$ cat src/rtl/imu_ram_pkg.sv
// Shared constants, FSM state type and byte-lane helper for the IMU sample RAM writer.
package imu_ram_pkg;

    localparam int unsigned RAM_DEPTH  = 1250;
    localparam int unsigned RAM_ADDR_W = 11;
    localparam int unsigned SAMPLE_W   = 16;
    localparam int unsigned LANES      = 4;

    typedef enum logic {
        ST_FILL,
        ST_WRITE
    } wr_state_e;

    // Two byte lanes per 16-bit sample; count=4 gives 0xFF.
    function automatic logic [7:0] be_from_count(input logic [2:0] count);
        return 8'((9'd1 << {count, 1'b0}) - 9'd1);
    endfunction

endpackage

$ cat src/rtl/imu_sample_packer.sv
// Accumulates 16-bit samples into a 64-bit word, lane 0 in the low bits.
module imu_sample_packer
    import imu_ram_pkg::*;
(
    input  logic                  clk,
    input  logic                  reset,
    input  logic                  accept,
    input  logic                  clear,
    input  logic [SAMPLE_W-1:0]   sample_data,
    output logic [2:0]            fill_count,
    output logic [63:0]           word_next,
    output logic [7:0]            be_next
);

    logic [1:0]  lane_q;
    logic [63:0] data_q;

    // Next-word view includes a sample accepted this cycle so the top can
    // capture the complete word on the same edge.
    always_comb begin
        word_next = data_q;
        if (accept) begin
            word_next[{lane_q, 4'd0} +: SAMPLE_W] = sample_data;
        end
        fill_count = {1'b0, lane_q} + {2'b00, accept};
        be_next    = be_from_count(fill_count);
    end

    always_ff @(posedge clk) begin
        if (reset || clear) begin
            lane_q <= '0;
            data_q <= '0;
        end else if (accept) begin
            lane_q <= lane_q + 2'd1;
            data_q <= word_next;
        end
    end

endmodule

$ cat src/rtl/imu_sample_ram_writer.sv
// Packs IMU samples four per 64-bit word and writes them as an Avalon-MM master
// into a circular sample RAM, with pointer, wrap and drop status for software.
module imu_sample_ram_writer
    import imu_ram_pkg::*;
#(
    parameter int unsigned DEPTH     = RAM_DEPTH,
    parameter int unsigned ADDR_W    = RAM_ADDR_W,
    parameter int unsigned BASE_ADDR = 0
) (
    input  logic                clk,
    input  logic                reset,
    input  logic [15:0]         sample_data,
    input  logic                sample_valid,
    output logic                sample_ready,
    input  logic                flush,
    output logic                flush_done,
    output logic [ADDR_W-1:0]   avm_address,
    output logic                avm_chipselect,
    output logic                avm_write,
    output logic [7:0]          avm_byteenable,
    output logic [63:0]         avm_writedata,
    input  logic                avm_waitrequest,
    output logic [ADDR_W-1:0]   wr_ptr,
    output logic                wrap,
    output logic                overflow,
    output logic [7:0]          drop_count,
    input  logic                clear_status
);

    localparam logic [ADDR_W-1:0] BASE    = ADDR_W'(BASE_ADDR);
    localparam logic [ADDR_W-1:0] PTR_MAX = ADDR_W'(DEPTH - 1);

    wr_state_e   state_q, next_state;
    logic        flush_pending;
    logic        write_is_flush;
    logic        flush_req;
    logic        accept;
    logic        load_word;
    logic        flush_empty;
    logic        complete;
    logic [2:0]  fill_count;
    logic [63:0] word_next;
    logic [7:0]  be_next;

    assign flush_req = flush | flush_pending;

    imu_sample_packer u_packer (
        .clk         (clk),
        .reset       (reset),
        .accept      (accept),
        .clear       (load_word),
        .sample_data (sample_data),
        .fill_count  (fill_count),
        .word_next   (word_next),
        .be_next     (be_next)
    );

    always_ff @(posedge clk) begin
        if (reset) begin
            state_q <= ST_FILL;
        end else begin
            state_q <= next_state;
        end
    end

    // A sample arriving with the flush is counted before the flush decision.
    always_comb begin
        next_state  = state_q;
        accept      = 1'b0;
        load_word   = 1'b0;
        flush_empty = 1'b0;
        complete    = 1'b0;
        case (state_q)
            ST_FILL: begin
                accept = sample_valid & sample_ready;
                if (fill_count == 3'(LANES)) begin
                    next_state = ST_WRITE;
                    load_word  = 1'b1;
                end else if (flush_req) begin
                    if (fill_count != 3'd0) begin
                        next_state = ST_WRITE;
                        load_word  = 1'b1;
                    end else begin
                        flush_empty = 1'b1;
                    end
                end
            end
            ST_WRITE: begin
                if (!avm_waitrequest) begin
                    complete   = 1'b1;
                    next_state = ST_FILL;
                end
            end
            default: next_state = ST_FILL;
        endcase
    end

    always_ff @(posedge clk) begin
        if (reset) begin
            sample_ready   <= 1'b0;
            avm_write      <= 1'b0;
            avm_chipselect <= 1'b0;
            avm_byteenable <= '0;
            avm_writedata  <= '0;
            avm_address    <= '0;
            wr_ptr         <= '0;
            wrap           <= 1'b0;
            flush_done     <= 1'b0;
            flush_pending  <= 1'b0;
            write_is_flush <= 1'b0;
        end else begin
            sample_ready <= (next_state == ST_FILL);
            wrap         <= 1'b0;
            flush_done   <= 1'b0;

            if (load_word) begin
                avm_write      <= 1'b1;
                avm_chipselect <= 1'b1;
                avm_byteenable <= be_next;
                avm_writedata  <= word_next;
                avm_address    <= BASE + wr_ptr;
                write_is_flush <= flush_req;
            end

            if (complete) begin
                avm_write      <= 1'b0;
                avm_chipselect <= 1'b0;
                if (wr_ptr == PTR_MAX) begin
                    wr_ptr <= '0;
                    wrap   <= 1'b1;
                end else begin
                    wr_ptr <= wr_ptr + 1'b1;
                end
                if (write_is_flush) begin
                    flush_done <= 1'b1;
                end
            end

            if (flush_empty) begin
                flush_done <= 1'b1;
            end

            if ((complete && write_is_flush) || flush_empty) begin
                flush_pending <= 1'b0;
            end else if (flush) begin
                flush_pending <= 1'b1;
            end
        end
    end

    // Clear takes priority over a drop in the same cycle.
    always_ff @(posedge clk) begin
        if (reset || clear_status) begin
            overflow   <= 1'b0;
            drop_count <= '0;
        end else if (sample_valid && !sample_ready) begin
            overflow <= 1'b1;
            if (drop_count != 8'hFF) begin
                drop_count <= drop_count + 8'd1;
            end
        end
    end

endmodule

$ cat config.mk
export PLATFORM = asap7
export DESIGN_NAME = imu_sample_ram_writer
export DESIGN_NICKNAME = d
export VERILOG_FILES = /design/src/rtl/imu_ram_pkg.sv /design/src/rtl/imu_sample_packer.sv /design/src/rtl/imu_sample_ram_writer.sv
export SDC_FILE = /design/constraint.sdc
export NUM_CORES = 1
export LEC_CHECK = 0
export ABC_AREA = 1
export BUFFER_PORTS_ARGS = -buffer_cell BUFx2_ASAP7_75t_R
export CAP_MARGIN = 20
export CORE_ASPECT_RATIO = 1.25
export CORE_MARGIN = 1
export CORE_UTILIZATION = 40
export CORNER = BC
export DETAILED_ROUTE_END_ITERATION = 8
export GPL_ROUTABILITY_DRIVEN = 0
export PLACE_DENSITY = 0.67
export SLEW_MARGIN = 20
export SYNTH_ARGS = -nofsm -noshare
export SYNTH_HDL_FRONTEND = slang
export SYNTH_SLANG_ARGS = --single-unit
$ cat constraint.sdc
# times in ps, capacitances in fF
create_clock -name clk -period 196 [get_ports clk]
set_clock_uncertainty 20 [all_clocks]
set_input_delay 9.8 -clock clk [delete_from_list [all_inputs] [get_ports clk]]
set_output_delay 9.8 -clock clk [all_outputs]
set_load 1 [all_outputs]
==> summary.txt, run 1 <==
Die
  • Die Y: 21.2 um
  • Core area: 289 sq um
  • Die area: 368 sq um
  • Num rows: 70
  • Initial Util: 0.408
  • Top-Level Pins: 130
  • Die Width: 17.4 um

Synthesis
  • Post-synth cell types: 23
  • Synth Instances: 950
  • Cell Area, Synth: 118 sq um
  • Mapped Nets: 972
  • Synth warn: 1
  • Area leader, netlist: DFFHQNx1
  • Sequential-to-total area share from yosys stat: 0.425
  • Mean Syn Cell Area: 0.124 sq um
  • Top-area cell type share of the netlist area: 0.425
  • FF+latch count, synth: 172
  • Synth top area cells: DFFHQNx1 (43%), NAND2x1 (12%), AOI21x1 (11%)

Worst setup path
  • Req. time, crit path: 234 ps
  • WS Path Type: reg -> reg
  • Startpoint class of the critical path: flip-flop
  • CP arrival: 253 ps
  • Nature of the critical path endpoint: flip-flop
  • CP Max Fanout: 25

Worst hold path
  • Hold Path Class: in -> reg

Power and ir drop
  • P_leak: 101 nW
  • Gate power share: 0.188
  • Int Pwr: 2.36 mW
  • Worst VDD drop: 8.04 mV
  • Pwr dens: 21800 nW/um^2
  • Switching pwr: 0.919 mW
  • Switching share of power: 0.280
  • Clock power share: 0.382
  • Flop pwr share: 0.430

Clock tree
  • Deepest clock path buffer count: 2
  • Clock root buffer: BUFx4
  • Clock transition at path regs: 13 ps
  • Worst-Skew Late Latency: 65 ps
  • Num CTS Buffers: 17
  • H-tree depth: 4
  • TritonCTS clock tree: done
  • CTS Sinks: 172

GRT
  • Pin count of the biggest net entering global routing: 43
  • Grt ovf: 0
  • Global-route wire length before repair: 3990 um
  • Vias in the first global route: 7946
  • GRT Overall Usage: 0.0853

Final layout
  • N_diodes: 0
  • Final Util: 0.520
  • Share of layout cells above drive strength 1: 0.357
  • Area grow syn2layout: 27.5%
  • Final nets: 1228

STA
  • Final WS setup: -18.8 ps
  • Worst-margin pin slew: 65.4 ps
  • RSZ-0062 raised after global routing: yes
  • Final period util: 1.10
  • Relative slew slack: 0.796
  • Final setup viols: 154
  • Final Critical Period: 215 ps
  • Peak Freq: 4660 MHz
  • TNS Setup: -1871 ps
  • Final Hold Fails: 0
  • Slew Limit Fails: 0

Drt
  • Post-DRT Antenna Nets: 0
  • Drt first pass iters: 2
  • Routed WL per cell: 1.86 um
  • Vias per inst: 6.10
  • Via count: 8287
  • Drt drc: 0
  • DRT iter0 DRCs: 178
  • Drt total wl: 2530 um

Placed design
  • PortBufs: 129
  • HPWL after DPL: 1800 um

Run status
  • Failing checks: negative setup slack
  • Status: complete, but fails checks

Flow run
  • Max_cap viols: 0
cells in the final DEF (no fill, tap or decap), types with 2 or more instances in the layout:
master and instances:
BUFx2 221, DFFHQNx1 172, INVx1 164, NAND2x1 145, AOI21x1 112, NOR2x1 80, OAI21x1 75, BUFx3 42
OA21x2 38, AND2x2 31, AO21x1 20, AND2x4 17, BUFx10 16, BUFx6f 15, NAND2x2 13, BUFx12f 8
AND3x1 5, XOR2x2 5, INVx3 4, BUFx24 4, INVx6 4, BUFx4f 4, NOR2x2 3, INVx2 3
NOR3x1 3, OR4x1 2, AND4x1 2, INVx5 2
stage by stage:
stage               cells  hold WS [ps]  total power [mW]  area [sq um]  setup WS (ps)
floorplan             950        -0.740              1.88           120          -24.3
global placement     1227          12.2              1.99           136          -21.3
detailed placement   1227          13.1              1.99           136          -23.2
CTS                  1353         0.825              3.29           149          -15.9
global route         1358          2.41              3.36           150          -24.8
finish               1358          4.24              3.28           150          -18.8
sequential cells by signal, summed over array words and instances, names as in the netlist:
name and count:
drop_count 8, flush_done 1, overflow 1, avm_byteenable 4, avm_address 11, write_is_flush 1, sample_ready 1, wr_ptr 11
state_q 1, u_packer.lane_q 2, flush_pending 1, avm_write 1, avm_writedata 64, wrap 1, u_packer.data_q 64
routing by layer:
metal	wire [um]	up-vias	track usage
M7	0	-	0
M6	0	0	0
M5	64	0	0.0216
M4	149	94	0.0230
M3	1340	315	0.185
M2	976	4461	0.183
M1	-	3417	-
synthesized netlist by cell type (all sizes together):
cell,instances
INV,169
AND4,2
XOR2,5
AO21,20
BUF,53
OR4,2
AND2,48
NOR3,4
OAI21,75
AOI21,112
OA21,38
AO22,1
NAND2,158
AOI211,1
NOR2,83
NAND3,1
AND3,6
DFFHQN,172
final timing paths:
kind,start,endpoint,slack [ps],cells after the start
setup / recovery,state_q,u_packer.data_q[35],-19,8
hold / removal,sample_data[3],u_packer.data_q[51],4,7
setup reg to reg,state_q,u_packer.data_q[35],-19,8
hold reg to reg,u_packer.data_q[49],avm_writedata[49],24,3
what timing repair did:
item,CTS,global route
setup endpoints to repair,145,152
hold buffers,92,0
gates cloned,1,0
gates resized for setup,22,7
setup buffers,2,6
pin swaps,32,17
hold endpoints to repair,172,0
power by group through the flow:
stage	Combinational [mW]	Sequential (mW)	Clock [mW]
5_1_grt	0.645	1.41	1.30
4_1_cts	0.607	1.41	1.27
3_3_place_gp	0.532	1.45	0
6_report	0.618	1.41	1.25
2_1_floorplan	0.424	1.46	0
3_5_place_dp	0.532	1.45	0
cell families after synthesis:
| kind of cell | after synthesis | synth area share |
|---|---|---|
| buffers and inverters | 222 | 0.101 |
| xor gates and xnor gates | 5 | 0.00680 |
| AOI/OAI and AO/OA | 247 | 0.235 |
| and+or+nand+nor | 304 | 0.232 |
| DFF | 172 | 0.425 |
final cells by class:
cell class                      instances  area, sq um
Multi-Input combinational cell        556         57.7
Tap cell                              140         4.08
Inverter                              169         7.51
Fill cell                            1536          139
Sequential cell                       172         50.2
Clock buffer                           22         4.67
Clock inverter                          9        0.889
Timing Repair Buffer                  290         25.2
critical path, cell delays in order, from the launching register on:
cell and delay, ps:
DFFHQNx1 45, BUFx3 18, INVx2 6, AOI21x1 12, OAI21x1 15, NAND2x2 20, NOR2x2 18, BUFx24 26
AND2x2 21
(Power assumes the default switching activity.)
==> run 2: changes to the inputs <==
Settings changed: ABC_AREA 1 to not set, TNS_END_PERCENT set to 10.
==> run 2 against run 1 <==
Net effect:
- the run still ends with negative setup slack unresolved
- sequential power grew 6%
- die area shrank 4.8%
- first-iteration DRC count shrank 10%
- non-clock buffer count grew 52
- combinational power shrank 4.0%
- cell area shrank 3.3%
- global-route usage grew 0.46 points
- via count grew 2.7%
- critical path type unchanged
- critical endpoint is now wr_ptr[10]
==> summary.txt, run 2 <==
STA
  • Final setup viols: 154 (unchanged)
  • Final period util: 1.12 (+0.0195)
  • TNS Setup: -2407 ps (-536 ps)
  • Worst-margin pin slew: 92.8 ps (+27.4 ps)
  • RSZ-0062 raised after global routing: yes
  • Relative slew slack: 0.710 (-0.0857)
  • Final Hold Fails: 0 (unchanged)
  • Slew Limit Fails: 0 (unchanged)
  • Peak Freq: 4570 MHz (-1.7%)
  • Final Critical Period: 219 ps (+3.82 ps)
  • Final WS setup: -22.6 ps (-3.82 ps)

Worst setup path
  • Slowest cell on the critical path: DFFHQNx2
  • CP arrival: 259 ps (+6 ps)
  • Critical Path, Cell by Cell: BUFx6f -> OR5x1 -> OR4x1 -> OR3x1 -> XNOR2x1 -> AND2x2
  • WS Path Type: reg -> reg
  • Critical Path Max Stage Delay: 51 ps (+6 ps)
  • Nature of the critical path endpoint: flip-flop
  • CP Max Fanout: 4 (-84%)
  • R2r setup slk: -23 ps (-4 ps)
  • Req. time, crit path: 236 ps (+2 ps)
  • R2r worst-path depth: 6 (-2)
  • Startpoint class of the critical path: flip-flop
  • Reg2reg end: wr_ptr[10]
  • RR Startpoint: state_q

Die
  • Die area: 350 sq um (-4.8%)
  • Top-Level Pins: 130 (unchanged)
  • Die Y: 20.7 um (-2.5%)
  • Num rows: 68 (-2.9%)
  • Initial Util: 0.408 (-0.000514)
  • Core area: 274 sq um (-5.3%)
  • Die Width: 16.9 um (-2.4%)

GRT
  • Global-route wire length before repair: 4010 um (+0.48%)
  • Grt ovf: 0 (unchanged)
  • Vias in the first global route: 7805 (-1.8%)
  • Pin count of the biggest net entering global routing: 40 (-7.0%)
  • GRT Overall Usage: 0.0899 (+0.00462)

Placed design
  • Pre-CTS WS: -22.4 ps (+0.853 ps)
  • HPWL after DPL: 1710 um (-4.7%)
  • PortBufs: 129 (unchanged)

Run status
  • Failing checks: negative setup slack
  • Status: complete, but fails checks

Synthesis
  • Mean Syn Cell Area: 0.134 sq um (+8.3%)
  • Post-synth cell types: 34 (+48%)
  • Area leader, netlist: DFFHQNx1
  • Top-area cell type share of the netlist area: 0.450 (+0.0242)
  • Synth top area cells: DFFHQNx1 (45%), AND3x1 (7.3%), OA211x2 (6.5%)
  • Commonest cells in the netlist: DFFHQNx1 (172), INVx1 (108), AND3x1 (93)
  • Main synth FF type: DFFHQNx1
  • Post-synth ARST share: 0 (unchanged)
  • FF+latch count, synth: 172 (unchanged)
  • Synth warn: 1 (unchanged)
  • Synth Instances: 830 (-13%)
  • Cell Area, Synth: 112 sq um (-5.4%)
  • Most frequent cell after synthesis: DFFHQNx1
  • Mapped Nets: 852 (-12%)
  • Sequential-to-total area share from yosys stat: 0.450 (+0.0242)

Worst hold path
  • Hold depth: 7 (unchanged)
  • Min-delay src: clear_status
  • Hold Path End: drop_count[5]
  • Hold Path Class: in -> reg

Drt
  • DRT iter0 DRCs: 160 (-10%)
  • Vias per inst: 6.68 (+9.4%)
  • Post-DRT Antenna Nets: 0 (unchanged)
  • Via count: 8507 (+2.7%)
  • Routed wl M4: 201 um (+35%)
  • M3 wire length: 1350 um (+1.0%)
  • Routed WL per cell: 2.03 um (+9.0%)
  • DR top layer: M5
  • Drt drc: 0 (unchanged)
  • WL M2: 939 um (-3.8%)
  • Drt total wl: 2580 um (+2.3%)
  • Drt first pass iters: 4 (+2)

Clock tree
  • Clock root buffer: BUFx4
  • CTS Sinks: 172 (unchanged)
  • Num CTS Buffers: 17 (unchanged)
  • H-tree depth: 4 (unchanged)
  • Deepest clock path buffer count: 2 (unchanged)
  • TritonCTS clock tree: done
  • Clock transition at path regs: 14 ps (about the same)
  • Worst-Skew Late Latency: 65 ps (about the same)

Final layout
  • Final nets: 1147 (-6.6%)
  • Biggest regs: avm_writedata (64), u_packer.data_q (64)
  • Commonest cells after routing, fill and taps aside: BUFx2 (227), DFFHQNx1 (170), INVx1 (107)
  • Share of layout cells above drive strength 1: 0.487 (+0.130)
  • Commonest non-fill, non-tap cell in the layout: BUFx2
  • Fillers: 1383 (-10%)
  • Final Util: 0.531 (+0.0109)
  • Area grow syn2layout: 30.3%
  • N_diodes: 0 (unchanged)

Power and ir drop
  • P_leak: 104 nW (+2.7%)
  • Worst VDD drop: 7.68 mV (-4.6%)
  • Pwr dens: 22400 nW/um^2 (+2.7%)

Flow run
  • Max_cap viols: 0 (unchanged)
-- run 2: cell count changes in the layout (fill, tap and decap cells not counted), moves of 62 or more --
cell | before | now
NOR2x1 | 80 | 8
OAI21x1 | 75 | 7
AOI21x1 | 112 | 23
OA211x2 | 0 | 62
NAND2x1 | 145 | 73
AND3x1 | 5 | 92
-- run 2: per-layer routing --
metal | track usage | up-vias
M1 | - | 3378
M2 | 0.199 | 4558
M3 | 0.188 | 461
M4 | 0.0211 | 110
M5 | 0.0287 | 0
M6 | 0 | 0
M7 | 0 | -
-- run 2: how the worst max path moves through the flow --
stage,startpoint,endpoint,cells after the start
after detailed placement,state_q,avm_byteenable[3],6
after global routing,state_q,avm_writedata[38],6
final,state_q,wr_ptr[10],6
after global placement,state_q,avm_byteenable[3],6
after floorplan,state_q,wr_ptr[10],6
after CTS,state_q,wr_ptr[10],6
-- run 2: final cells by class --
| cell class | instances | area [sq um] | share of cell area |
|---|---|---|---|
| clock buffer | 18 | 3.48 | 0.0240 |
| clock inverter | 14 | 3.11 | 0.0214 |
| inverter | 109 | 4.81 | 0.0331 |
| multi-input combinational | 483 | 50.9 | 0.350 |
| sequential | 172 | 50.2 | 0.345 |
| tap | 136 | 3.97 | 0.0273 |
| timing repair buffer | 342 | 28.9 | 0.199 |
-- run 2: cell families after synthesis --
group	synth area share
simple gates	0.219
compound gates	0.223
buf+inv	0.0984
flops	0.450
xor+xnor	0.00876
fa+ha+maj	0.00118
-- run 2: power breakdown --
group	total, mW	internal (mW)	switching (mW)
Combinational	0.593	0.292	0.301
Sequential	1.49	1.44	0.0421
Clock	1.18	0.565	0.616
-- run 2: timing repair --
action                     CTS  global route
setup endpoints to repair  154           157
setup buffers                8             4
hold endpoints to repair   172             0
pin swaps                   22            17
hold buffers                98             0
gates resized for setup     27             9
gates cloned                 4             1
-- run 2: metrics by stage --
step | hold slack [ps] | power [mW] | instance area [sq um] | cells
global placement | 16.2 | 2.05 | 129 | 1127
detailed placement | 16.7 | 2.04 | 129 | 1127
floorplan | -5.96 | 1.92 | 112 | 830
global route | 3.55 | 3.34 | 145 | 1274
finish | 5.22 | 3.26 | 145 | 1274
CTS | 1.75 | 3.27 | 145 | 1269
-- run 2: worst max-delay path, delay by kind of cell, from the launching register on --
kind / cells / cell delay [ps]
xor gates and xnor gates: 1 / 17
DFF: 1 / 51
buffers and inverters: 1 / 18
and+or+nand+nor: 4 / 106
==> run 3: changes to the inputs <==
Settings changed: SETUP_SLACK_MARGIN set to 40.0.
==> run 3 against run 2 <==
Net effect:
- the flow still finishes with violations (negative setup slack)
- utilization rose by 0.51 points
- cell count fell by 1.0%
- fmax rose by 0.25%
- cell area rose by 0.96%
- register-to-register slack barely moved
- via count fell by 1.5%
- first-iteration DRC count fell by 5.6%
- critical path type unchanged
- largest cell class unchanged
- largest power group unchanged
==> summary.txt, run 3 (synthesis gave the netlist of run 2 again) <==
Run status
  • Status: complete, but fails checks
  • Failing checks: negative setup slack

Drt
  • Routed WL per cell: 2.03 um (+0.33%)
  • Drt first pass iters: 4 (unchanged)
  • DRT iter0 DRCs: 151 (-5.6%)
  • Vias per inst: 6.65 (-0.44%)
  • Routed wl M4: 192 um (-4.5%)
  • Drt drc: 0 (unchanged)
  • Post-DRT Antenna Nets: 0 (unchanged)
  • Drt total wl: 2570 um (-0.70%)
  • Via count: 8383 (-1.5%)
  • M3 wire length: 1340 um (-1.0%)
  • DR top layer: M5
  • WL M2: 937 um (-0.21%)

Final layout
  • Post-route cell area: 147 sq um (+0.96%)
  • Commonest non-fill, non-tap cell in the layout: BUFx3
  • Area grow syn2layout: 31.5%
  • Final Util: 0.536 (+0.00512)
  • Commonest cells after routing, fill and taps aside: BUFx3 (184), DFFHQNx1 (168), BUFx2 (110)
  • N_diodes: 0 (unchanged)
  • Share of layout cells above drive strength 1: 0.497 (+0.0101)
  • Final nets: 1134 (-1.1%)
  • Biggest regs: avm_writedata (64), u_packer.data_q (64)

Placed design
  • Post-DP Area: 129 sq um (unchanged)
  • HPWL after DPL: 1710 um (unchanged)
  • PortBufs: 129 (unchanged)

Clock tree
  • Deepest clock path buffer count: 2 (unchanged)
  • Hold buffer count at CTS: 86 (-12%)
  • TritonCTS clock tree: done
  • Clock root buffer: BUFx4
  • Worst-Skew Late Latency: 65 ps (about the same)
  • Clock transition at path regs: 14 ps (about the same)
  • Num CTS Buffers: 17 (unchanged)
  • H-tree depth: 4 (unchanged)
  • CTS Sinks: 172 (unchanged)

STA
  • Worst-margin pin slew: 89.2 ps (-3.54 ps)
  • TNS Setup: -2353 ps (+53.9 ps)
  • Slew Limit Fails: 0 (unchanged)
  • Relative slew slack: 0.721 (+0.0111)
  • WHS: 3.33 ps (-1.88 ps)
  • Final Hold Fails: 0 (unchanged)
  • Final WS setup: -22.1 ps (+0.549 ps)
  • RSZ-0062 raised after global routing: yes
  • Peak Freq: 4590 MHz (+0.25%)
  • Final Critical Period: 218 ps (-0.549 ps)
  • Final period util: 1.11 (-0.00280)
  • Final setup viols: 153 (-0.65%)

Power and ir drop
  • Switching pwr: 0.963 mW (+0.40%)
  • Gate power share: 0.189 (+0.007)
  • Worst VDD drop: 7.66 mV (-0.22%)
  • Clock power share: 0.359 (-0.003)
  • Flop pwr share: 0.452 (-0.004)
  • Int Pwr: 2.33 mW (+1.1%)
  • Pwr dens: 22400 nW/um^2 (about the same)
  • Switching share of power: 0.293 (-0.00136)
  • Total power: 3.29 mW (+0.87%)
  • P_leak: 107 nW (+3.1%)

GRT
  • Grt ovf: 0 (unchanged)
  • Pin count of the biggest net entering global routing: 40 (unchanged)
  • Vias in the first global route: 7819 (+0.18%)
  • GRT Overall Usage: 0.0898 (-0.000138)
  • Global-route wire length before repair: 4010 um (about the same)

Worst setup path
  • CP arrival: 258 ps (about the same)
  • Bufs and invs on worst path: 1 (unchanged)
  • WS Path Type: reg -> reg
  • Nature of the critical path endpoint: flip-flop
  • Req. time, crit path: 235 ps (about the same)
  • Critical Path, Cell by Cell: BUFx6f -> OR5x1 -> OR4x1 -> OR3x1 -> XNOR2x1 -> AND2x2
  • Startpoint class of the critical path: flip-flop
  • Slowest cell on the critical path: DFFHQNx2
  • Critical Path Max Stage Delay: 51 ps (about the same)
  • CP Max Fanout: 4 (unchanged)
  • Crit path max-delay family: simple AND/OR/NAND/NOR gates

Die
  • Die Y: 20.7 um (unchanged)
  • Initial Util: 0.408 (unchanged)
  • Num rows: 68 (unchanged)
  • Die Width: 16.9 um (unchanged)
  • Top-Level Pins: 130 (unchanged)
  • Core area: 274 sq um (unchanged)
  • Die area: 350 sq um (unchanged)

Worst hold path
  • Hold Path Class: in -> reg

Flow run
  • Max_cap viols: 0 (unchanged)
## run 3: cell types whose count changed in the layout (fill, tap and decap cells not counted), sizes merged
cell,change
BUF,-13
## run 3: cell type report
type / instances / area [sq um]
clock inverters: 14 / 3.11
fillers: 1361 / 127
well taps: 136 / 3.97
repair buffers: 329 / 29.9
flip-flops and latches: 172 / 50.2
inverters: 109 / 5.07
clock buffers: 18 / 3.48
multi-input cells: 483 / 51.0
## run 3: metal layers
metal	vias up	GRT usage
M7	-	0
M1	3352	-
M4	111	0.0218
M2	4512	0.196
M3	408	0.188
M6	0	0
M5	0	0.0308
## run 3: worst min-delay path: cells and delay by family
kind / cells / cell delay, ps
buf+inv: 4 / 50
compound gates: 2 / 25
simple gates: 2 / 14
## run 3: what timing repair did
action,CTS,global route
resized for setup,141,29
hold endpoints to repair,172,1
setup endpoints to repair,263,279
pin swaps,43,38
gates cloned,4,1
setup buffers,8,3
## run 3: final timing paths
kind	from	endpoint	slack (ps)	depth (start not counted)
setup / recovery	state_q	wr_ptr[10]	-22	6
hold / removal	sample_valid	flush_done	3	8
setup reg to reg	state_q	wr_ptr[10]	-22	6
hold reg to reg	avm_byteenable[1]	avm_byteenable[1]	17	1
## run 3: power by group through the flow
| stage | sequential [mW] | clock, mW | combinational [mW] |
|---|---|---|---|
| floorplan | 1.52 | 0 | 0.396 |
| global placement | 1.53 | 0 | 0.516 |
| detailed placement | 1.53 | 0 | 0.516 |
| CTS | 1.49 | 1.19 | 0.613 |
| global route | 1.49 | 1.23 | 0.649 |
| finish | 1.49 | 1.18 | 0.622 |
## run 3: per-stage QoR
step	std cells	setup slack (ps)
final	1261	-22.1
after global routing	1261	-29.0
after CTS	1257	-19.3
after detailed placement	1127	-22.4
after global placement	1127	-21.6
after floorplan	830	-21.0
